This design was run with modified .lib files in place of the original ASAP7 PDK's. Gate delays, capacitances and power were changed (see the excerpt below), so these are not the results of the original ASAP7. The PDK's .lef, .gds and wire RC files are unchanged.

--- src/rtl/div_rs_pkg.sv ---
`default_nettype none
// ============================================================================
// Module   : div_rs_pkg
// Purpose  : Shared types, encodings and helpers for the divide reservation
//            station.
// Revision : 1.0 - initial release
// ============================================================================
package div_rs_pkg;

    // Machine-wide configuration: ROB depth and the widest physical tag.
    localparam int c_rob_len   = 16;
    localparam int c_rob_idx_w = $clog2(c_rob_len);
    localparam int c_tag_max_w = 8;

    typedef enum logic [2:0] {
        F3_DIV  = 3'b100,
        F3_DIVU = 3'b101,
        F3_REM  = 3'b110,
        F3_REMU = 3'b111
    } div_funct3_e;

    typedef struct packed {
        logic [c_tag_max_w-1:0] tag;
        logic                   rdy;
        logic [31:0]            data;
    } src_t;

    typedef struct packed {
        logic                   valid;
        logic [2:0]             funct3;
        logic [c_rob_idx_w-1:0] rob_idx;
        logic [c_tag_max_w-1:0] rd;
        src_t                   rs1;
        src_t                   rs2;
    } rs_entry_t;

    // A waiting source captures a matching CDB broadcast; shared by the
    // dispatch bypass and the per-entry wakeup so both follow one rule.
    function automatic src_t src_wakeup(input src_t                   s,
                                        input logic                   cdb_valid,
                                        input logic [c_tag_max_w-1:0] cdb_tag,
                                        input logic [31:0]            cdb_data);
        src_t r;
        r = s;
        if (!s.rdy && cdb_valid && (s.tag == cdb_tag)) begin
            r.rdy  = 1'b1;
            r.data = cdb_data;
        end
        return r;
    endfunction

endpackage
`default_nettype wire

--- src/rtl/div_rs_if.sv ---
`default_nettype none
// ============================================================================
// Module   : div_rs_if
// Purpose  : Dispatch, wakeup, flush and issue signals of the divide station.
// Revision : 1.0 - initial release
// ============================================================================
interface div_rs_if
    import div_rs_pkg::*;
#(
    parameter int ENTRIES = 4,
    parameter int PREG_W  = 7
);
    logic                     disp_valid;
    logic                     disp_ready;
    logic [2:0]               disp_funct3;
    logic [c_rob_idx_w-1:0]   disp_rob_idx;
    logic [PREG_W-1:0]        disp_rd;
    logic [PREG_W-1:0]        disp_rs1_tag;
    logic [PREG_W-1:0]        disp_rs2_tag;
    logic                     disp_rs1_rdy;
    logic                     disp_rs2_rdy;
    logic [31:0]              disp_rs1_data;
    logic [31:0]              disp_rs2_data;

    logic                     cdb_valid;
    logic [PREG_W-1:0]        cdb_tag;
    logic [31:0]              cdb_data;

    logic                     mispredict;
    logic [c_rob_len-1:0]     flush_mask;

    logic                     div_i_valid;
    logic                     div_i_ready;
    logic [2:0]               div_funct3;
    logic [31:0]              div_rs1_data;
    logic [31:0]              div_rs2_data;
    logic [c_rob_idx_w-1:0]   div_rob_idx;
    logic [PREG_W-1:0]        div_rd;

    logic [$clog2(ENTRIES):0] occupancy;

    modport master (
        output disp_valid, disp_funct3, disp_rob_idx, disp_rd,
               disp_rs1_tag, disp_rs2_tag, disp_rs1_rdy, disp_rs2_rdy,
               disp_rs1_data, disp_rs2_data,
               cdb_valid, cdb_tag, cdb_data, mispredict, flush_mask,
               div_i_ready,
        input  disp_ready, div_i_valid, div_funct3, div_rs1_data,
               div_rs2_data, div_rob_idx, div_rd, occupancy
    );

    modport slave (
        input  disp_valid, disp_funct3, disp_rob_idx, disp_rd,
               disp_rs1_tag, disp_rs2_tag, disp_rs1_rdy, disp_rs2_rdy,
               disp_rs1_data, disp_rs2_data,
               cdb_valid, cdb_tag, cdb_data, mispredict, flush_mask,
               div_i_ready,
        output disp_ready, div_i_valid, div_funct3, div_rs1_data,
               div_rs2_data, div_rob_idx, div_rd, occupancy
    );

endinterface
`default_nettype wire

--- src/rtl/div_rs_age_matrix_sel.sv ---
`default_nettype none
// ============================================================================
// Module   : age_matrix_sel
// Purpose  : Age matrix tracking dispatch order; grants the oldest requester.
// Revision : 1.0 - initial release
// ============================================================================
module age_matrix_sel #(
    parameter int ENTRIES = 4
) (
    input  logic               clk,
    input  logic               rst,
    input  logic [ENTRIES-1:0] alloc,
    input  logic [ENTRIES-1:0] req,
    output logic [ENTRIES-1:0] grant
);

    // r_older[i][j] set means entry i was dispatched before entry j.
    logic [ENTRIES-1:0] r_older [ENTRIES];
    logic [ENTRIES-1:0] w_blocked;

    always_ff @(posedge clk) begin
        if (rst) begin
            for (int i = 0; i < ENTRIES; i++) begin
                r_older[i] <= '0;
            end
        end else begin
            for (int i = 0; i < ENTRIES; i++) begin
                for (int j = 0; j < ENTRIES; j++) begin
                    if (alloc[i]) begin
                        r_older[i][j] <= 1'b0;
                    end else if (alloc[j]) begin
                        r_older[i][j] <= 1'b1;
                    end
                end
            end
        end
    end

    always_comb begin
        w_blocked = '0;
        grant     = '0;
        for (int j = 0; j < ENTRIES; j++) begin
            for (int i = 0; i < ENTRIES; i++) begin
                if (req[i] && r_older[i][j]) begin
                    w_blocked[j] = 1'b1;
                end
            end
            grant[j] = req[j] & ~w_blocked[j];
        end
    end

endmodule
`default_nettype wire

--- src/rtl/div_rs.sv ---
`default_nettype none
// ============================================================================
// Module   : div_rs
// Purpose  : Divide-unit reservation station: dispatch, CDB wakeup, oldest-
//            first issue and mispredict flush.
// Revision : 1.0 - initial release
// ============================================================================
module div_rs
    import div_rs_pkg::*;
#(
    parameter int ENTRIES = 4,
    parameter int PREG_W  = 7
) (
    input  logic    clk,
    input  logic    rst,
    div_rs_if.slave bus
);

    localparam int c_idx_w = $clog2(ENTRIES);
    localparam int c_occ_w = $clog2(ENTRIES) + 1;

    rs_entry_t              r_ent [ENTRIES];
    rs_entry_t              w_new;
    rs_entry_t              w_sel;
    src_t                   w_src1;
    src_t                   w_src2;
    logic [ENTRIES-1:0]     w_valid;
    logic [ENTRIES-1:0]     w_elig;
    logic [ENTRIES-1:0]     w_kill;
    logic [ENTRIES-1:0]     w_req;
    logic [ENTRIES-1:0]     w_grant;
    logic [ENTRIES-1:0]     w_alloc;
    logic [c_idx_w-1:0]     w_alloc_idx;
    logic [c_occ_w-1:0]     w_occ;
    logic [c_tag_max_w-1:0] w_cdb_tag;
    logic                   w_disp_fire;
    logic                   w_issue_fire;

    assign w_cdb_tag = c_tag_max_w'(bus.cdb_tag);

    always_comb begin
        w_valid     = '0;
        w_elig      = '0;
        w_kill      = '0;
        w_occ       = '0;
        w_alloc_idx = '0;
        for (int i = 0; i < ENTRIES; i++) begin
            w_valid[i] = r_ent[i].valid;
            w_elig[i]  = r_ent[i].valid & r_ent[i].rs1.rdy & r_ent[i].rs2.rdy;
            w_kill[i]  = bus.mispredict & r_ent[i].valid
                       & bus.flush_mask[r_ent[i].rob_idx];
            w_occ      = w_occ + c_occ_w'(r_ent[i].valid);
        end
        for (int i = ENTRIES - 1; i >= 0; i--) begin
            if (!r_ent[i].valid) begin
                w_alloc_idx = c_idx_w'(i);
            end
        end
    end

    // Only registered occupancy gates dispatch; a slot freed by this cycle's
    // issue becomes usable next cycle.
    assign bus.disp_ready = ~(&w_valid) & ~bus.mispredict;
    assign w_disp_fire    = bus.disp_valid & bus.disp_ready;
    assign w_alloc        = w_disp_fire ? (ENTRIES'(1) << w_alloc_idx) : '0;
    assign w_req          = w_elig & ~w_kill;

    age_matrix_sel #(
        .ENTRIES (ENTRIES)
    ) u_age_sel (
        .clk   (clk),
        .rst   (rst),
        .alloc (w_alloc),
        .req   (w_req),
        .grant (w_grant)
    );

    always_comb begin
        w_sel = '0;
        for (int i = 0; i < ENTRIES; i++) begin
            if (w_grant[i]) begin
                w_sel = r_ent[i];
            end
        end
    end

    assign bus.div_i_valid  = |w_req;
    assign w_issue_fire     = bus.div_i_valid & bus.div_i_ready;
    assign bus.div_funct3   = w_sel.funct3;
    assign bus.div_rs1_data = w_sel.rs1.data;
    assign bus.div_rs2_data = w_sel.rs2.data;
    assign bus.div_rob_idx  = w_sel.rob_idx;
    assign bus.div_rd       = PREG_W'(w_sel.rd);
    assign bus.occupancy    = w_occ;

    always_comb begin
        w_src1      = '0;
        w_src2      = '0;
        w_src1.tag  = c_tag_max_w'(bus.disp_rs1_tag);
        w_src1.rdy  = bus.disp_rs1_rdy;
        w_src1.data = bus.disp_rs1_data;
        w_src2.tag  = c_tag_max_w'(bus.disp_rs2_tag);
        w_src2.rdy  = bus.disp_rs2_rdy;
        w_src2.data = bus.disp_rs2_data;

        w_new         = '0;
        w_new.valid   = 1'b1;
        w_new.funct3  = bus.disp_funct3;
        w_new.rob_idx = bus.disp_rob_idx;
        w_new.rd      = c_tag_max_w'(bus.disp_rd);
        w_new.rs1     = src_wakeup(w_src1, bus.cdb_valid, w_cdb_tag, bus.cdb_data);
        w_new.rs2     = src_wakeup(w_src2, bus.cdb_valid, w_cdb_tag, bus.cdb_data);
    end

    always_ff @(posedge clk) begin
        if (rst) begin
            for (int i = 0; i < ENTRIES; i++) begin
                r_ent[i].valid <= 1'b0;
            end
        end else begin
            for (int i = 0; i < ENTRIES; i++) begin
                r_ent[i].rs1 <= src_wakeup(r_ent[i].rs1, bus.cdb_valid, w_cdb_tag, bus.cdb_data);
                r_ent[i].rs2 <= src_wakeup(r_ent[i].rs2, bus.cdb_valid, w_cdb_tag, bus.cdb_data);
                if (w_kill[i] || (w_issue_fire && w_grant[i])) begin
                    r_ent[i].valid <= 1'b0;
                end
                // Allocation only targets a free slot, so it never collides
                // with an issue or flush of the same entry.
                if (w_alloc[i]) begin
                    r_ent[i] <= w_new;
                end
            end
        end
    end

endmodule
`default_nettype wire

--- src/flat_wrapper.sv ---
// flat-port wrapper written by rule: the top's interface ports become plain ports
module div_rs_flat import div_rs_pkg::*;
#(
    parameter int ENTRIES = 4,
    parameter int PREG_W  = 7
)
  (clk, rst, bus_disp_valid, bus_disp_funct3, bus_disp_rob_idx, bus_disp_rd, bus_disp_rs1_tag, bus_disp_rs2_tag, bus_disp_rs1_rdy, bus_disp_rs2_rdy, bus_disp_rs1_data, bus_disp_rs2_data, bus_cdb_valid, bus_cdb_tag, bus_cdb_data, bus_mispredict, bus_flush_mask, bus_div_i_ready, bus_disp_ready, bus_div_i_valid, bus_div_funct3, bus_div_rs1_data, bus_div_rs2_data, bus_div_rob_idx, bus_div_rd, bus_occupancy);
  div_rs_if #(.ENTRIES(ENTRIES), .PREG_W(PREG_W)) bus_i ();
  input  logic clk;
  input  logic rst;
  input wire logic [$bits(bus_i.disp_valid)-1:0] bus_disp_valid;
  input wire logic [$bits(bus_i.disp_funct3)-1:0] bus_disp_funct3;
  input wire logic [$bits(bus_i.disp_rob_idx)-1:0] bus_disp_rob_idx;
  input wire logic [$bits(bus_i.disp_rd)-1:0] bus_disp_rd;
  input wire logic [$bits(bus_i.disp_rs1_tag)-1:0] bus_disp_rs1_tag;
  input wire logic [$bits(bus_i.disp_rs2_tag)-1:0] bus_disp_rs2_tag;
  input wire logic [$bits(bus_i.disp_rs1_rdy)-1:0] bus_disp_rs1_rdy;
  input wire logic [$bits(bus_i.disp_rs2_rdy)-1:0] bus_disp_rs2_rdy;
  input wire logic [$bits(bus_i.disp_rs1_data)-1:0] bus_disp_rs1_data;
  input wire logic [$bits(bus_i.disp_rs2_data)-1:0] bus_disp_rs2_data;
  input wire logic [$bits(bus_i.cdb_valid)-1:0] bus_cdb_valid;
  input wire logic [$bits(bus_i.cdb_tag)-1:0] bus_cdb_tag;
  input wire logic [$bits(bus_i.cdb_data)-1:0] bus_cdb_data;
  input wire logic [$bits(bus_i.mispredict)-1:0] bus_mispredict;
  input wire logic [$bits(bus_i.flush_mask)-1:0] bus_flush_mask;
  input wire logic [$bits(bus_i.div_i_ready)-1:0] bus_div_i_ready;
  output wire logic [$bits(bus_i.disp_ready)-1:0] bus_disp_ready;
  output wire logic [$bits(bus_i.div_i_valid)-1:0] bus_div_i_valid;
  output wire logic [$bits(bus_i.div_funct3)-1:0] bus_div_funct3;
  output wire logic [$bits(bus_i.div_rs1_data)-1:0] bus_div_rs1_data;
  output wire logic [$bits(bus_i.div_rs2_data)-1:0] bus_div_rs2_data;
  output wire logic [$bits(bus_i.div_rob_idx)-1:0] bus_div_rob_idx;
  output wire logic [$bits(bus_i.div_rd)-1:0] bus_div_rd;
  output wire logic [$bits(bus_i.occupancy)-1:0] bus_occupancy;
  assign bus_i.disp_valid = bus_disp_valid;
  assign bus_i.disp_funct3 = bus_disp_funct3;
  assign bus_i.disp_rob_idx = bus_disp_rob_idx;
  assign bus_i.disp_rd = bus_disp_rd;
  assign bus_i.disp_rs1_tag = bus_disp_rs1_tag;
  assign bus_i.disp_rs2_tag = bus_disp_rs2_tag;
  assign bus_i.disp_rs1_rdy = bus_disp_rs1_rdy;
  assign bus_i.disp_rs2_rdy = bus_disp_rs2_rdy;
  assign bus_i.disp_rs1_data = bus_disp_rs1_data;
  assign bus_i.disp_rs2_data = bus_disp_rs2_data;
  assign bus_i.cdb_valid = bus_cdb_valid;
  assign bus_i.cdb_tag = bus_cdb_tag;
  assign bus_i.cdb_data = bus_cdb_data;
  assign bus_i.mispredict = bus_mispredict;
  assign bus_i.flush_mask = bus_flush_mask;
  assign bus_i.div_i_ready = bus_div_i_ready;
  assign bus_disp_ready = bus_i.disp_ready;
  assign bus_div_i_valid = bus_i.div_i_valid;
  assign bus_div_funct3 = bus_i.div_funct3;
  assign bus_div_rs1_data = bus_i.div_rs1_data;
  assign bus_div_rs2_data = bus_i.div_rs2_data;
  assign bus_div_rob_idx = bus_i.div_rob_idx;
  assign bus_div_rd = bus_i.div_rd;
  assign bus_occupancy = bus_i.occupancy;
  div_rs #(.ENTRIES(ENTRIES), .PREG_W(PREG_W)) u_core (.clk(clk), .rst(rst), .bus(bus_i));
endmodule
--- config.mk ---
export PLATFORM = asap7
export DESIGN_NAME = div_rs_flat
export DESIGN_NICKNAME = d
export VERILOG_FILES = /design/src/rtl/div_rs_pkg.sv /design/src/rtl/div_rs_if.sv /design/src/rtl/div_rs_age_matrix_sel.sv /design/src/rtl/div_rs.sv /design/src/flat_wrapper.sv
export SDC_FILE = /design/constraint.sdc
export NUM_CORES = 1
export LEC_CHECK = 0
export BUFFER_PORTS_ARGS = -buffer_cell BUFx4_ASAP7_75t_R
export CAP_MARGIN = 0
export CORE_ASPECT_RATIO = 0.8
export CORE_MARGIN = 0.5
export CORE_UTILIZATION = 30
export CORNER = TC
export CTS_BUF_LIST = BUFx16f_ASAP7_75t_R
export DETAILED_ROUTE_END_ITERATION = 10
export GPL_TIMING_DRIVEN = 0
export HOLD_SLACK_MARGIN = 8.0
export SLEW_MARGIN = 5
export SYNTH_ARGS = -nofsm -noshare
export SYNTH_HDL_FRONTEND = slang
export SYNTH_SLANG_ARGS = --single-unit
export TC_NLDM_LIB_FILES = /design/modified/asap7sc7p5t_AO_RVT_TT_nldm_211120.lib /design/modified/asap7sc7p5t_INVBUF_RVT_TT_nldm_220122.lib /design/modified/asap7sc7p5t_OA_RVT_TT_nldm_211120.lib /design/modified/asap7sc7p5t_SIMPLE_RVT_TT_nldm_211120.lib /design/modified/asap7sc7p5t_SEQ_RVT_TT_nldm_220123.lib
--- constraint.sdc ---
# times in ps, capacitances in fF
create_clock -name clk -period 605 [get_ports clk]
set_clock_uncertainty 10 [all_clocks]
set_input_delay 121 -clock clk [delete_from_list [all_inputs] [get_ports clk]]
set_output_delay 121 -clock clk [all_outputs]
set_load 2 [all_outputs]
--- asap7_excerpts/config.mk ---
# From asap7/config.mk (excerpt)
# The design's config.mk overrides what is set with ?=.
export DONT_USE_CELLS          = *x1p*_ASAP7* *xp*_ASAP7*
export DONT_USE_CELLS          += SDF* ICG*
export MIN_ROUTING_LAYER       ?= M2
export MIN_CLK_ROUTING_LAYER   ?= M4
export MAX_ROUTING_LAYER       ?= M7
--- asap7_excerpts/tech.lef ---
# From asap7/lef/asap7_tech_1x_201209.lef (excerpt)
LAYER M1
  TYPE ROUTING ;
  DIRECTION VERTICAL ;
  PITCH 0.036 ;
  WIDTH 0.018 ;
END M1
LAYER M2
  TYPE ROUTING ;
  DIRECTION HORIZONTAL ;
  WIDTH 0.018 ;
  PITCH 0.045 0.036 ;
END M2
LAYER M3
  TYPE ROUTING ;
  DIRECTION VERTICAL ;
  PITCH 0.036 ;
  WIDTH 0.018 ;
END M3
LAYER M4
  TYPE ROUTING ;
  DIRECTION HORIZONTAL ;
  PITCH 0.048 ;
  WIDTH 0.024 ;
END M4
LAYER M5
  TYPE ROUTING ;
  DIRECTION VERTICAL ;
  PITCH 0.048 ;
  WIDTH 0.024 ;
END M5
LAYER M6
  TYPE ROUTING ;
  DIRECTION HORIZONTAL ;
  PITCH 0.064 ;
  WIDTH 0.032 ;
END M6
LAYER M7
  TYPE ROUTING ;
  DIRECTION VERTICAL ;
  PITCH 0.064 ;
  WIDTH 0.032 ;
  TYPE ROUTING ;
  DIRECTION VERTICAL ;
END M7
# From asap7/lef/asap7sc7p5t_28_R_1x_220121a.lef (excerpt)
SITE asap7sc7p5t
  CLASS CORE ;
  SIZE 0.054 BY 0.270 ;
END asap7sc7p5t
--- asap7_excerpts/setRC.tcl ---
# From asap7/setRC.tcl (excerpt)
# Resistance in kohm and capacitance in fF, per um of wire. Final timing uses extracted values instead.
set_layer_rc -layer M2 -resistance 4.62311E-02 -capacitance 1.84542E-01
set_layer_rc -layer M3 -resistance 3.63251E-02 -capacitance 1.53955E-01
set_layer_rc -layer M4 -resistance 2.03083E-02 -capacitance 1.89434E-01
set_layer_rc -layer M5 -resistance 1.93005E-02 -capacitance 1.71593E-01
set_layer_rc -layer M6 -resistance 1.18619E-02 -capacitance 1.76146E-01
set_layer_rc -layer M7 -resistance 1.25311E-02 -capacitance 1.47030E-01
set_wire_rc -signal -resistance 3.23151E-02 -capacitance 1.73323E-01
set_wire_rc -clock -resistance 5.13971E-02 -capacitance 1.44549E-01
--- asap7_excerpts/modified/cells.lib ---
/* Modified .lib (not the original ASAP7 values) */
/* An excerpt, not the whole library; the values are the modified ones that the flow read. It holds,
   for a selection of cell families, the type with the most instances after synthesis of the first
   run. It also covers part of the worst setup path after synthesis of the first run. Some of that
   path's arcs have their delay table, with only the index points near the path's slews and loads.
   Of an arc's conditions, only those that set its delay on the path are kept. Further tables are
   examples, with their first few index points only. Units and nominal conditions, the same in each
   file, are given once. Everything else is left out. */
/* /design/modified/asap7sc7p5t_AO_RVT_TT_nldm_211120.lib (modified) */
library (asap7sc7p5t_AO_RVT_TT_nldm_211120) {
  delay_model : table_lookup;
  capacitive_load_unit (1,ff);
  leakage_power_unit : "1pW";
  time_unit : "1ps";
  voltage_unit : "1V";
  nom_voltage : 0.7;
  lu_table_template (delay_template_7x7_x1) {
    variable_1 : input_net_transition;
    variable_2 : total_output_net_capacitance;
  }
  power_lut_template (power_template_7x7_x1) {
    variable_1 : input_transition_time;
    variable_2 : total_output_net_capacitance;
  }
  cell (AO222x2_ASAP7_75t_R) {
    area : 0.17496;
    leakage_power () {
      value : 125.11;
    }
    pin (Y) {
      direction : output;
      function : "(A1 * A2) + (B1 * B2) + (C1 * C2)";
      internal_power () {
        related_pin : "C2";
        when : "(!A1 * !A2 * !B1 * !B2 * C1)";
        rise_power (power_template_7x7_x1) {
          index_1 ("5, 10, 20");
          index_2 ("1.44, 2.88");
          values ( \
            "0.172093, 0.179537", \
            "0.169953, 0.177052", \
            "0.161413, 0.166532" \
          );
        }
      }
    }
    pin (A1) {
      direction : input;
      capacitance : 0.482204;
    }
    pin (A2) {
      direction : input;
      capacitance : 0.452906;
    }
    pin (B1) {
      direction : input;
      capacitance : 0.47907;
    }
    pin (B2) {
      direction : input;
      capacitance : 0.43916;
    }
    pin (C1) {
      direction : input;
      capacitance : 0.518447;
    }
    pin (C2) {
      direction : input;
      capacitance : 0.480293;
    }
  }
  cell (AOI221x1_ASAP7_75t_R) {
    area : 0.20412;
    pin (Y) {
      direction : output;
      function : "(!A1 * !B1 * !C) + (!A1 * !B2 * !C) + (!A2 * !B1 * !C) + (!A2 * !B2 * !C)";
      timing () {
        related_pin : "B1";
        timing_sense : negative_unate;
        timing_type : combinational;
        when : "(A1 * !A2 * B2 * !C)";
        cell_rise (delay_template_7x7_x1) {
          index_1 ("5, 10, 20");
          index_2 ("0.72, 1.44, 2.88");
          values ( \
            "7.22915, 9.56373, 14.1738", \
            "7.94321, 10.2986, 14.9307", \
            "9.2934, 11.6733, 16.3162" \
          );
        }
      }
    }
    pin (A1) {
      direction : input;
      capacitance : 0.776404;
    }
    pin (A2) {
      direction : input;
      capacitance : 0.735207;
    }
    pin (B1) {
      direction : input;
      capacitance : 0.776125;
    }
    pin (B2) {
      direction : input;
      capacitance : 0.740172;
    }
    pin (C) {
      direction : input;
      capacitance : 0.764944;
    }
  }
}
/* /design/modified/asap7sc7p5t_INVBUF_RVT_TT_nldm_220122.lib (modified) */
library (asap7sc7p5t_INVBUF_RVT_TT_nldm_211120) {
  lu_table_template (delay_template_7x7_x1) {
    variable_1 : input_net_transition;
    variable_2 : total_output_net_capacitance;
  }
  power_lut_template (power_template_7x7_x1) {
    variable_1 : input_transition_time;
    variable_2 : total_output_net_capacitance;
  }
  cell (BUFx2_ASAP7_75t_R) {
    area : 0.0729;
    leakage_power () {
      value : 98.2267;
    }
    pin (Y) {
      direction : output;
      function : "A";
      internal_power () {
        related_pin : "A";
        rise_power (power_template_7x7_x1) {
          index_1 ("5, 10, 20");
          index_2 ("1.44, 2.88");
          values ( \
            "0.196386, 0.205778", \
            "0.192267, 0.200879", \
            "0.183694, 0.189191" \
          );
        }
      }
    }
    pin (A) {
      direction : input;
      capacitance : 0.411395;
    }
  }
  cell (BUFx3_ASAP7_75t_R) {
    area : 0.08748;
    pin (Y) {
      direction : output;
      function : "A";
      timing () {
        related_pin : "A";
        timing_sense : positive_unate;
        timing_type : combinational;
        cell_fall (delay_template_7x7_x1) {
          index_1 ("10, 20, 40");
          index_2 ("1.44, 2.88, 5.76");
          values ( \
            "16.6829, 18.7154, 22.1345", \
            "20.0405, 22.0551, 25.4552", \
            "25.688, 27.8074, 31.3203" \
          );
        }
      }
    }
    pin (A) {
      direction : input;
      capacitance : 0.484784;
    }
  }
  cell (INVx1_ASAP7_75t_R) {
    area : 0.04374;
    leakage_power () {
      value : 21.4867;
    }
    pin (Y) {
      direction : output;
      function : "!A";
      timing () {
        related_pin : "A";
        timing_sense : negative_unate;
        timing_type : combinational;
        cell_rise (delay_template_7x7_x1) {
          index_1 ("5, 10, 20");
          index_2 ("0.72, 1.44");
          values ( \
            "7.11436, 10.1365", \
            "8.96034, 11.9644", \
            "11.941, 15.7267" \
          );
        }
      }
    }
    pin (A) {
      direction : input;
      capacitance : 0.657124;
    }
  }
}
/* /design/modified/asap7sc7p5t_OA_RVT_TT_nldm_211120.lib (modified) */
library (asap7sc7p5t_OA_RVT_TT_nldm_211120) {
  lu_table_template (delay_template_7x7_x1) {
    variable_1 : input_net_transition;
    variable_2 : total_output_net_capacitance;
  }
  cell (OA211x2_ASAP7_75t_R) {
    area : 0.11664;
    leakage_power () {
      value : 55.4561;
    }
    pin (Y) {
      direction : output;
      function : "(A1 * B * C) + (A2 * B * C)";
    }
    pin (A1) {
      direction : input;
      capacitance : 0.409997;
    }
    pin (A2) {
      direction : input;
      capacitance : 0.434203;
    }
    pin (B) {
      direction : input;
      capacitance : 0.330802;
    }
    pin (C) {
      direction : input;
      capacitance : 0.339741;
    }
  }
  cell (OA21x2_ASAP7_75t_R) {
    area : 0.10206;
    pin (Y) {
      direction : output;
      function : "(A1 * B) + (A2 * B)";
      timing () {
        related_pin : "A2";
        timing_sense : positive_unate;
        timing_type : combinational;
        cell_fall (delay_template_7x7_x1) {
          index_1 ("10, 20");
          index_2 ("1.44, 2.88");
          values ( \
            "21.0948, 24.0049", \
            "23.7413, 26.6503" \
          );
        }
      }
    }
    pin (A1) {
      direction : input;
      capacitance : 0.465935;
    }
    pin (A2) {
      direction : input;
      capacitance : 0.491308;
    }
    pin (B) {
      direction : input;
      capacitance : 0.481029;
    }
  }
}
/* /design/modified/asap7sc7p5t_SIMPLE_RVT_TT_nldm_211120.lib (modified) */
library (asap7sc7p5t_SIMPLE_RVT_TT_nldm_211120) {
  lu_table_template (delay_template_7x7_x1) {
    variable_1 : input_net_transition;
    variable_2 : total_output_net_capacitance;
  }
  cell (AND3x1_ASAP7_75t_R) {
    area : 0.08748;
    leakage_power () {
      value : 61.4636;
    }
    pin (Y) {
      direction : output;
      function : "(A * B * C)";
    }
    pin (A) {
      direction : input;
      capacitance : 0.542575;
    }
    pin (B) {
      direction : input;
      capacitance : 0.508774;
    }
    pin (C) {
      direction : input;
      capacitance : 0.508107;
    }
  }
  cell (AND4x1_ASAP7_75t_R) {
    area : 0.10206;
    pin (Y) {
      direction : output;
      function : "(A * B * C * D)";
      timing () {
        related_pin : "C";
        timing_sense : positive_unate;
        timing_type : combinational;
        cell_fall (delay_template_7x7_x1) {
          index_1 ("10, 20, 40");
          index_2 ("0.72, 1.44");
          values ( \
            "15.9159, 18.428", \
            "19.1338, 21.6248", \
            "24.2851, 26.8601" \
          );
        }
      }
    }
    pin (A) {
      direction : input;
      capacitance : 0.54705;
    }
    pin (B) {
      direction : input;
      capacitance : 0.508319;
    }
    pin (C) {
      direction : input;
      capacitance : 0.50536;
    }
    pin (D) {
      direction : input;
      capacitance : 0.522357;
    }
  }
  cell (FAx1_ASAP7_75t_R) {
    area : 0.20412;
    leakage_power () {
      value : 163.386;
    }
    pin (CON) {
      direction : output;
      function : "(!A * !B) + (!A * !CI) + (!B * !CI)";
      timing () {
        related_pin : "A";
        timing_sense : negative_unate;
        timing_type : combinational;
        cell_rise (delay_template_7x7_x1) {
          index_1 ("5, 10");
          index_2 ("0.72, 1.44");
          values ( \
            "11.0747, 14.3234", \
            "11.9972, 15.2769" \
          );
        }
      }
    }
    pin (SN) {
      direction : output;
      function : "(A * B * !CI) + (A * !B * CI) + (!A * B * CI) + (!A * !B * !CI)";
    }
    pin (A) {
      direction : input;
      capacitance : 2.101;
    }
    pin (B) {
      direction : input;
      capacitance : 2.29622;
    }
    pin (CI) {
      direction : input;
      capacitance : 1.71863;
    }
  }
  cell (NAND2x1_ASAP7_75t_R) {
    area : 0.08748;
    leakage_power () {
      value : 64.7772;
    }
    pin (Y) {
      direction : output;
      function : "(!A) + (!B)";
      timing () {
        related_pin : "B";
        timing_sense : negative_unate;
        timing_type : combinational;
        cell_fall (delay_template_7x7_x1) {
          index_1 ("20, 40");
          index_2 ("0.72, 1.44");
          values ( \
            "6.64027, 8.52072", \
            "8.38741, 10.9845" \
          );
        }
      }
    }
    pin (A) {
      direction : input;
      capacitance : 1.0595;
    }
    pin (B) {
      direction : input;
      capacitance : 1.05965;
    }
  }
  cell (NOR2x1_ASAP7_75t_R) {
    area : 0.08748;
    leakage_power () {
      value : 50.0583;
    }
    pin (Y) {
      direction : output;
      function : "(!A * !B)";
      timing () {
        related_pin : "A";
        timing_sense : negative_unate;
        timing_type : combinational;
        cell_rise (delay_template_7x7_x1) {
          index_1 ("5, 10, 20");
          index_2 ("0.72, 1.44, 2.88");
          values ( \
            "9.30614, 12.1194, 17.6615", \
            "10.8138, 13.6492, 19.2202", \
            "13.2076, 16.3627, 21.9635" \
          );
        }
      }
    }
    pin (A) {
      direction : input;
      capacitance : 0.971319;
    }
    pin (B) {
      direction : input;
      capacitance : 0.986665;
    }
  }
  cell (OR3x1_ASAP7_75t_R) {
    area : 0.08748;
    leakage_power () {
      value : 58.284;
    }
    pin (Y) {
      direction : output;
      function : "(A) + (B) + (C)";
    }
    pin (A) {
      direction : input;
      capacitance : 0.473207;
    }
    pin (B) {
      direction : input;
      capacitance : 0.44245;
    }
    pin (C) {
      direction : input;
      capacitance : 0.442678;
    }
  }
  cell (OR4x1_ASAP7_75t_R) {
    area : 0.10206;
    pin (Y) {
      direction : output;
      function : "(A) + (B) + (C) + (D)";
      timing () {
        related_pin : "C";
        timing_sense : positive_unate;
        timing_type : combinational;
        cell_fall (delay_template_7x7_x1) {
          index_1 ("5, 10, 20");
          index_2 ("0.72, 1.44, 2.88");
          values ( \
            "36.3328, 40.4374, 47.1196", \
            "37.3923, 41.5037, 48.1766", \
            "39.4341, 43.5609, 50.2157" \
          );
        }
      }
    }
    pin (A) {
      direction : input;
      capacitance : 0.47694;
    }
    pin (B) {
      direction : input;
      capacitance : 0.441484;
    }
    pin (C) {
      direction : input;
      capacitance : 0.438222;
    }
    pin (D) {
      direction : input;
      capacitance : 0.453786;
    }
  }
  cell (XOR2x2_ASAP7_75t_R) {
    area : 0.16038;
    leakage_power () {
      value : 88.5391;
    }
    pin (Y) {
      direction : output;
      function : "(A * !B) + (!A * B)";
      timing () {
        related_pin : "A";
        timing_sense : positive_unate;
        timing_type : combinational;
        when : "!B";
        cell_rise (delay_template_7x7_x1) {
          index_1 ("5, 10");
          index_2 ("1.44, 2.88, 5.76");
          values ( \
            "21.9495, 25.672, 32.0518", \
            "23.0989, 26.8189, 33.1986" \
          );
        }
      }
    }
    pin (A) {
      direction : input;
      capacitance : 0.801128;
    }
    pin (B) {
      direction : input;
      capacitance : 0.845667;
    }
  }
}
/* /design/modified/asap7sc7p5t_SEQ_RVT_TT_nldm_220123.lib (modified) */
library (asap7sc7p5t_SEQ_RVT_TT_nldm_220123) {
  lu_table_template (delay_template_7x7) {
    variable_1 : input_net_transition;
    variable_2 : total_output_net_capacitance;
  }
  power_lut_template (passive_power_template_7x1) {
    variable_1 : input_transition_time;
  }
  cell (DFFHQNx1_ASAP7_75t_R) {
    area : 0.2916;
    leakage_power () {
      value : 160.816;
    }
    pin (QN) {
      direction : output;
      function : "IQN";
      timing () {
        related_pin : "CLK";
        timing_sense : non_unate;
        timing_type : rising_edge;
        cell_rise (delay_template_7x7) {
          index_1 ("5, 10, 20");
          index_2 ("0.72, 1.44, 2.88");
          values ( \
            "32.8199, 36.2309, 41.7864", \
            "34.0279, 37.4428, 42.9995", \
            "36.3087, 39.7246, 45.2806" \
          );
        }
      }
    }
    pin (CLK) {
      direction : input;
      capacitance : 0.375041;
      internal_power () {
        when : "(!D * !QN)";
        fall_power (passive_power_template_7x1) {
          index_1 ("5, 10");
          values ( \
            "0.556622, 0.553293" \
          );
        }
      }
    }
    pin (D) {
      direction : input;
      capacitance : 0.441469;
    }
    ff (IQN,IQNN) {
      clocked_on : "CLK";
      next_state : "!D";
    }
  }
}
# results with the modified .lib
Use of the excerpt's cells after synthesis of the first run
cells by type
  cell type                      number  area of all instances (um^2)
  DFFHQNx1                       392     114.307
  INVx1                          274     11.985
  AO222x2                        224     39.191
  BUFx2                          217     15.819
  NOR2x1                         133     11.635
  AND3x1                         126     11.022
  OA211x2                        101     11.781
  OR3x1                          93      8.136
  AOI221x1                       81      16.534
  NAND2x1                        74      6.474
  XOR2x2                         64      10.264
  OA21x2                         56      5.715
  AND4x1                         17      1.735
  BUFx3                          16      1.400
  OR4x1                          12      1.225
  FAx1                           1       0.204
  types not in the excerpt (16)  255     25.675
  all cells                      2136    293.102

Worst setup path after synthesis of the first run, arc by arc
OpenSTA, ideal clock, no wires.

launch
  path type = input port to output port
  input arrival = 121.0 ps

arcs
  cell type  pins     edges         input slew (ps)  load (fF)  cell delay (ps)  output arrival (ps)
  BUFx2      A to Y   rise to rise  0.0              4.23       19.6             140.6
  NAND2x1    B to Y   rise to fall  20.4             0.33       5.6              146.3
  OA211x2    B to Y   fall to fall  6.2              0.49       27.6             173.9
  OA21x2     A2 to Y  fall to fall  10.4             0.37       19.0             192.9
  OR5x1      C to Y   fall to fall  6.5              0.41       41.8             234.7
  BUFx2      A to Y   fall to fall  14.0             5.80       27.3             262.0
  AND4x1     C to Y   fall to fall  21.6             1.41       21.9             283.9
  OR4x1      C to Y   fall to fall  12.0             1.31       41.2             325.1
  BUFx3      A to Y   fall to fall  18.4             4.55       23.5             348.6
  BUFx2      A to Y   fall to fall  13.6             3.26       22.9             371.6
  OA211x2    B to Y   fall to fall  14.2             0.78       30.5             402.1
  AOI221x1   B1 to Y  fall to rise  11.2             2.00       12.3             414.4

end of the path
  arrival time = 414.4 ps
  data required time = 474.0 ps
  setup slack = 59.6 ps

# results with the modified .lib
==> metrics.md, run 1 <==
| Metric | Value |
|---|---|
| Status | completed |
| Ys Warns | 1 |
| Total CTS buffers | 25 |
| Wire per inst | 3.61 um |
| Starting density of the core | 0.302 |
| Total core area | 970 um2 |
| Peak VDD IR | 2770 uV |
| GP Congestion | 0.601 |
| Count of cell types in the netlist | 32 |
| Syn_area_per_cell | 0.137 um2 |
| Nets@finish | 2522 |
| MaxCap Viol Count | 0 |
| Port Buf Inserts | 190 |
| FP Rows | 103 |
| Worst Path Required | 474 ps |
| Initial drt markers | 721 |
| Detailed Place HPWL | 6950 um |
| RSZ-0062 raised after global routing | yes |
| Max Root-Sink Buffers | 3 |
| ANT nets after route | 0 |
| Inst Count DP | 2584 |
| WL M3 | 4320 um |
| DR WL M4 | 1180 um |
| Total gr overflow | 0 |
| # IOs | 238 |
| H-tree levels | 1 |
| Most used cell, CP | BUFx6f |
| DR pass1 iterations | 4 |
| Crit path arrival time | 471 ps |
| Vias in the first global route | 20700 |
| Mapped Cells | 2136 |
| CP Buf/Inv Count | 6 |
| Sequential cell area | 114 um2 |
| Die W | 35.9 um |
| Setup crit start kind | primary input |
| CTS tree | built |
| DR vias/cell | 9.05 |
| Crit end category | output pin |
| Area Growth Syn to Fin | 13.3% |
| Clock Sinks | 392 |
| N_diodes | 0 |
| Routed via count | 23900 |
| Crit-path leading delay family | simple AND/OR/NAND/NOR gates |
| M2 wire length | 3650 um |
| All-Layer GR Usage | 0.105 |
| Hold Buf Count CTS | 0 |
| Final Hold Fails | 0 |
| Finished Layout Cells | 2639 |
| PwrDens | 6470 mW/mm2 |
| Fin crit share | 0.995 |
| Fraction of layout cells with a size suffix above 1 | 0.412 |
| Slew margin rel. | 0.709 |
| F_max | 1660 MHz |
| Routed Wire Length | 9530 um |
| DR DRC count | 0 |
| Mapped cell area | 293 um2 |
| Die H | 29.0 um |
| Largest net degree at the start of global routing | 23 |
| Die area | 0.00104 mm2 |
| CP cell instances | BUFx4 -> INVx2 -> OA211x2 -> OA21x2 -> OR5x1 -> BUFx6f -> AND4x1 -> OR4x2 -> BUFx6f -> BUFx6f -> OA211x2 -> AOI221x1 -> BUFx6f |
| Sequential element share of the synthesized area | 0.390 |
| Worst skew pair latency | 68 ps |
| Final Max Slew Viols | 0 |
| CP Class | primary input to output pin |
| Seq cells post-synth | 392 |
| Setup WS pre-CTS | -44.0 ps |
| Final TNS setup | 0 ps |
| CP Max Fanout | 10 |
| Tmin final | 602 ps |
| CP max stage delay | 59 ps |
| Multi-input logic area | 148 um2 |
| Most frequent cells in the layout | DFFHQNx1, INVx1, AO222x2, BUFx2, BUFx4 |
| Commonest non-fill, non-tap cell in the layout | DFFHQNx1 |
| LEAKAGE | 0.203 uW |
| First-pass GRT wire length | 13200 um |
| Final Setup Violations | 0 |
| Worst hold path type | register to register |
| Slowest-stage cell, CP | OR4x2 |
| Clock Tree Root | BUFx16f |
| Mapped Nets | 2292 |
| Clock-pin slew on the worst setup and hold paths | 13 ps |
| Worst Tran Pin Value | 93.0 ps |
| Final worst slack | 2.93 ps |
| Fill cells | 4286 |
==> where the power goes <==
part,internal [uW],switching (uW)
Combinational,323,169
Clock,331,246
Sequential,987,93.1
Total,1640,508
==> synth_stat cells, drive strengths merged <==
| library cell | instances | area share |
|---|---|---|
| AND2 | 29 | 0.0087 |
| AND3 | 126 | 0.038 |
| AND4 | 17 | 0.0059 |
| AND5 | 12 | 0.0048 |
| AO21 | 157 | 0.047 |
| AO211 | 1 | 0.00080 |
| AO221 | 2 | 0.00099 |
| AO222 | 224 | 0.13 |
| AOI21 | 2 | 0.00080 |
| AOI211 | 2 | 0.0012 |
| AOI22 | 1 | 0.00050 |
| AOI221 | 81 | 0.056 |
| BUF | 242 | 0.064 |
| DFFHQN | 392 | 0.39 |
| FA | 1 | 0.00070 |
| INV | 274 | 0.041 |
| NAND2 | 74 | 0.022 |
| NAND3 | 6 | 0.0033 |
| NOR2 | 133 | 0.040 |
| NOR3 | 2 | 0.0011 |
| OA21 | 56 | 0.019 |
| OA211 | 101 | 0.040 |
| OAI21 | 11 | 0.0044 |
| OR2 | 8 | 0.0024 |
| OR3 | 93 | 0.028 |
| OR4 | 12 | 0.0042 |
| OR5 | 6 | 0.0024 |
| XNOR2 | 7 | 0.0038 |
| XOR2 | 64 | 0.035 |
==> stage by stage <==
stage	hold WS (ps)	instance area, um2	util	total power, uW
6_report	25.4	332	0.342	2150
5_1_grt	27.1	332	0.342	2200
4_1_cts	25.6	330	0.340	2150
3_5_place_dp	25.6	320	0.330	1580
3_3_place_gp	24.8	320	0.330	1580
2_1_floorplan	24.1	293	-	1490
==> final timing paths <==
kind | start | to | slack (ps) | depth (start not counted)
setup / recovery | bus_flush_mask[9] | bus_div_rs2_data[31] | 3 | 13
hold / removal | u_core.u_age_sel.r_older[0][1] | u_core.u_age_sel.r_older[0][1] | 25 | 1
setup reg to reg | u_core.r_ent[0][96] | u_core.r_ent[0][346] | 257 | 8
hold reg to reg | u_core.u_age_sel.r_older[0][1] | u_core.u_age_sel.r_older[0][1] | 25 | 1
==> routing by layer <==
metal  vias up  part of all wire  GRT usage
M7           -                 0          0
M6           0                 0          0
M5           0             0.040     0.0252
M4         309              0.12     0.0289
M3        2059              0.45      0.203
M2       13200              0.38      0.256
M1        8283                 -          -
==> logic make-up after synthesis <==
| kind of cell | share of synthesized area |
|---|---|
| adder cells (fa/ha/maj) | 0.000696 |
| buffers and inverters | 0.105 |
| AO/OA/AOI/OAI | 0.305 |
| AND/OR/NAND/NOR | 0.160 |
| XOR/XNOR | 0.0388 |
| flip-flops | 0.390 |
==> worst register-to-register path, stage by stage (launching register included) <==
cell      delay (ps)
DFFHQNx1          37
BUFx2             31
OR3x1             38
OR3x1             46
OR2x2             36
BUFx2             33
NOR2x1            40
BUFx2             42
AO222x2           22
==> what timing repair did <==
item / CTS / global route
pin swaps: 3 / 6
setup endpoints to repair: 72 / 70
setup buffers: 5 / 7
gates cloned: 0 / 1
gates resized for setup: 26 / 45
==> flip-flops by register name, summed over array words and instances (netlist names) <==
name                      flops
u_core.r_ent                380
u_core.u_age_sel.r_older     12
==> cell type report <==
class / count / area share
Multi-Input combinational cell: 1228 / 0.446
Sequential cell: 392 / 0.344
Timing Repair Buffer: 203 / 0.0634
Clock inverter: 17 / 0.00312
Buffer: 242 / 0.0603
Clock buffer: 25 / 0.0241
Inverter: 274 / 0.0364
Tap cell: 258 / 0.0227
(Power assumes the default switching activity.)
==> inputs of run 2 (changes only) <==
Clock period 605 ps to 664 ps, I/O delays scaled along.
# results with the modified .lib
==> run 2 against run 1 <==
Effect of this change: die area stayed put; register-to-register slack better by 39 ps; highest routed layer is now M6; utilization is 0.31 points lower; global-route usage hardly changed; via count is 0.46% lower; first-iteration DRC count is 6.5% lower; count of clock-buffer cells in the layout stayed put; clock power is 8.8% lower; non-clock buffer count is 14 lower; worst hold slack worse by 0.24 ps.
==> metrics.md, run 2 (synthesis gave the netlist of run 1 again) <==
| Metric | Value |
|---|---|
| Worst skew pair latency | 68 ps |
| Setup crit start kind | primary input |
| ANT nets after route | 0 |
| Regs by FF count | u_core.r_ent (380), u_core.u_age_sel.r_older (12) |
| Clock Sinks | 392 |
| Die H | 29.0 um |
| Detailed Place HPWL | 6950 um |
| MaxCap Viol Count | 0 |
| Final Max Slew Viols | 0 |
| RSZ-0062 raised after global routing | no |
| Crit end category | output pin |
| Port Buf Inserts | 190 |
| Status | completed |
| Die area | 0.00104 mm2 |
| N_diodes | 0 |
| Wire per inst | 3.62 um |
| DR vias/cell | 9.06 |
| Inst Count DP | 2584 |
| Crit path arrival time | 509 ps |
| Initial drt markers | 674 |
| Fin crit share | 0.982 |
| Reg-to-Reg Start | u_core.r_ent[0][90] |
| All-Layer GR Usage | 0.105 |
| Slew margin rel. | 0.707 |
| Die W | 35.9 um |
| Total gr overflow | 0 |
| Clock-pin slew on the worst setup and hold paths | 13 ps |
| Worst Min Path Start | u_core.u_age_sel.r_older[0][1] |
| CTS tree | built |
| Area Growth Syn to Fin | 12.3% |
| Crit-path leading delay family | buffers and inverters |
| F_max | 1530 MHz |
| Fraction of layout cells with a size suffix above 1 | 0.406 |
| Hold Buf Count CTS | 0 |
| Slowest-stage cell, CP | OR4x2 |
| Vias in the first global route | 20700 |
| Routed Wire Length | 9500 um |
| CP Max Fanout | 10 |
| Total core area | 970 um2 |
| First-pass GRT wire length | 13200 um |
| Final Setup Violations | 0 |
| Core Util, Final | 0.339 |
| GP Congestion | 0.601 |
| Crit path launch | bus_flush_mask[13] |
| Clock Tree Root | BUFx16f |
| DR DRC count | 0 |
| Largest Register | u_core.r_ent |
| Largest net degree at the start of global routing | 23 |
| H-tree levels | 1 |
| LEAKAGE | 0.197 uW |
| FP Rows | 103 |
| Worst Tran Pin Value | 93.7 ps |
| Routed via count | 23800 |
| CP Class | primary input to output pin |
| CP cell instances | BUFx4 -> INVx1 -> OA211x2 -> OA21x2 -> OR5x1 -> BUFx2 -> AND3x1 -> OR4x2 -> BUFx3 -> BUFx3 -> OA211x2 -> AOI221x1 -> BUFx4 |
| Worst Path Required | 521 ps |
| Starting density of the core | 0.302 |
| CP Buf/Inv Count | 6 |
| Final Hold Fails | 0 |
| Peak VDD IR | 2550 uV |
| Nets@finish | 2508 |
| Most frequent cells in the layout | DFFHQNx1, INVx1, AO222x2, BUFx2, BUFx4 |
| Finished Layout Cells | 2625 |
| # IOs | 238 |
| Worst hold path type | register to register |
| DR pass1 iterations | 5 |
| Max reg flops | 380 |
| CP max stage delay | 58 ps |
| Commonest non-fill, non-tap cell in the layout | DFFHQNx1 |
| PwrDens | 5940 mW/mm2 |
| Fill cells | 4279 |
| Max Root-Sink Buffers | 3 |
| Tmin final | 652 ps |
| Total CTS buffers | 25 |
-- run 2: cell types whose count changed in the layout (fill, tap and decap cells not counted), moves of 4 or more --
cell | before | now
BUFx4f | 18 | 0
BUFx6f | 22 | 6
BUFx2 | 201 | 216
BUFx4 | 177 | 190
BUFx3 | 23 | 16
INVx1 | 275 | 280
INVx2 | 9 | 5
-- run 2: worst register-to-register path, stage by stage (launching register included) --
cell,delay (ps)
DFFHQNx1,51
INVx1,21
OA211x2,35
OA21x2,20
OR5x1,49
BUFx3,28
AND4x1,22
OR3x1,31
NOR2x1,34
BUFx3,41
AOI221x1,17
-- run 2: path summary, 6_finish.rpt --
kind	end	slack (ps)	cells past startpoint
worst max-delay path	bus_div_rd[1]	12	13
worst min-delay path	u_core.u_age_sel.r_older[0][1]	25	1
worst min register to register	u_core.u_age_sel.r_older[0][1]	25	1
worst max register to register	u_core.r_ent[0][387]	296	10
-- run 2: repair_timing --
action	in CTS	in global routing
setup buffers	0	0
resized for setup	2	2
setup endpoints to repair	10	5
-- run 2: report_power, final --
| part | switching [uW] | leakage [uW] | total (uW) | internal, uW |
|---|---|---|---|---|
| Clock | 224 | 0.00961 | 526 | 302 |
| Combinational | 154 | 0.125 | 446 | 292 |
| Sequential | 84.9 | 0.0618 | 984 | 899 |
| Total | 463 | 0.197 | 1960 | 1490 |
-- run 2: cell type report --
class,instances,area (um2),share of cell area
clock inverter,17,1.04,0.00315
buffer,241,18.8,0.0572
tap,258,7.52,0.0229
sequential,392,114,0.347
timing repair buffer,190,19.4,0.0589
clock buffer,25,8.02,0.0244
multi-input combinational,1228,148,0.450
inverter,274,12.0,0.0364
-- run 2: metrics by stage --
step / hold slack [ps] / worst slack, ps / setup TNS [ps] / power, uW / instance area (um2)
after global placement: 24.8 / -6.48 / -21.6 / 1440 / 320
after global routing: 27.1 / 1.57 / 0 / 2000 / 329
after CTS: 25.6 / 5.87 / 0 / 1950 / 329
after detailed placement: 25.6 / -8.64 / -39.4 / 1440 / 320
final: 25.2 / 12.1 / 0 / 1960 / 329
after floorplan: 24.1 / 95.0 / 0 / 1350 / 293
-- run 2: layer usage --
metal	GRT usage	wire length, um	vias to the layer above
M7	0	0	-
M5	0.0254	384	2
M2	0.255	3640	13200
M4	0.0291	1170	300
M3	0.203	4300	2005
M6	0	1	0
M1	-	-	8255
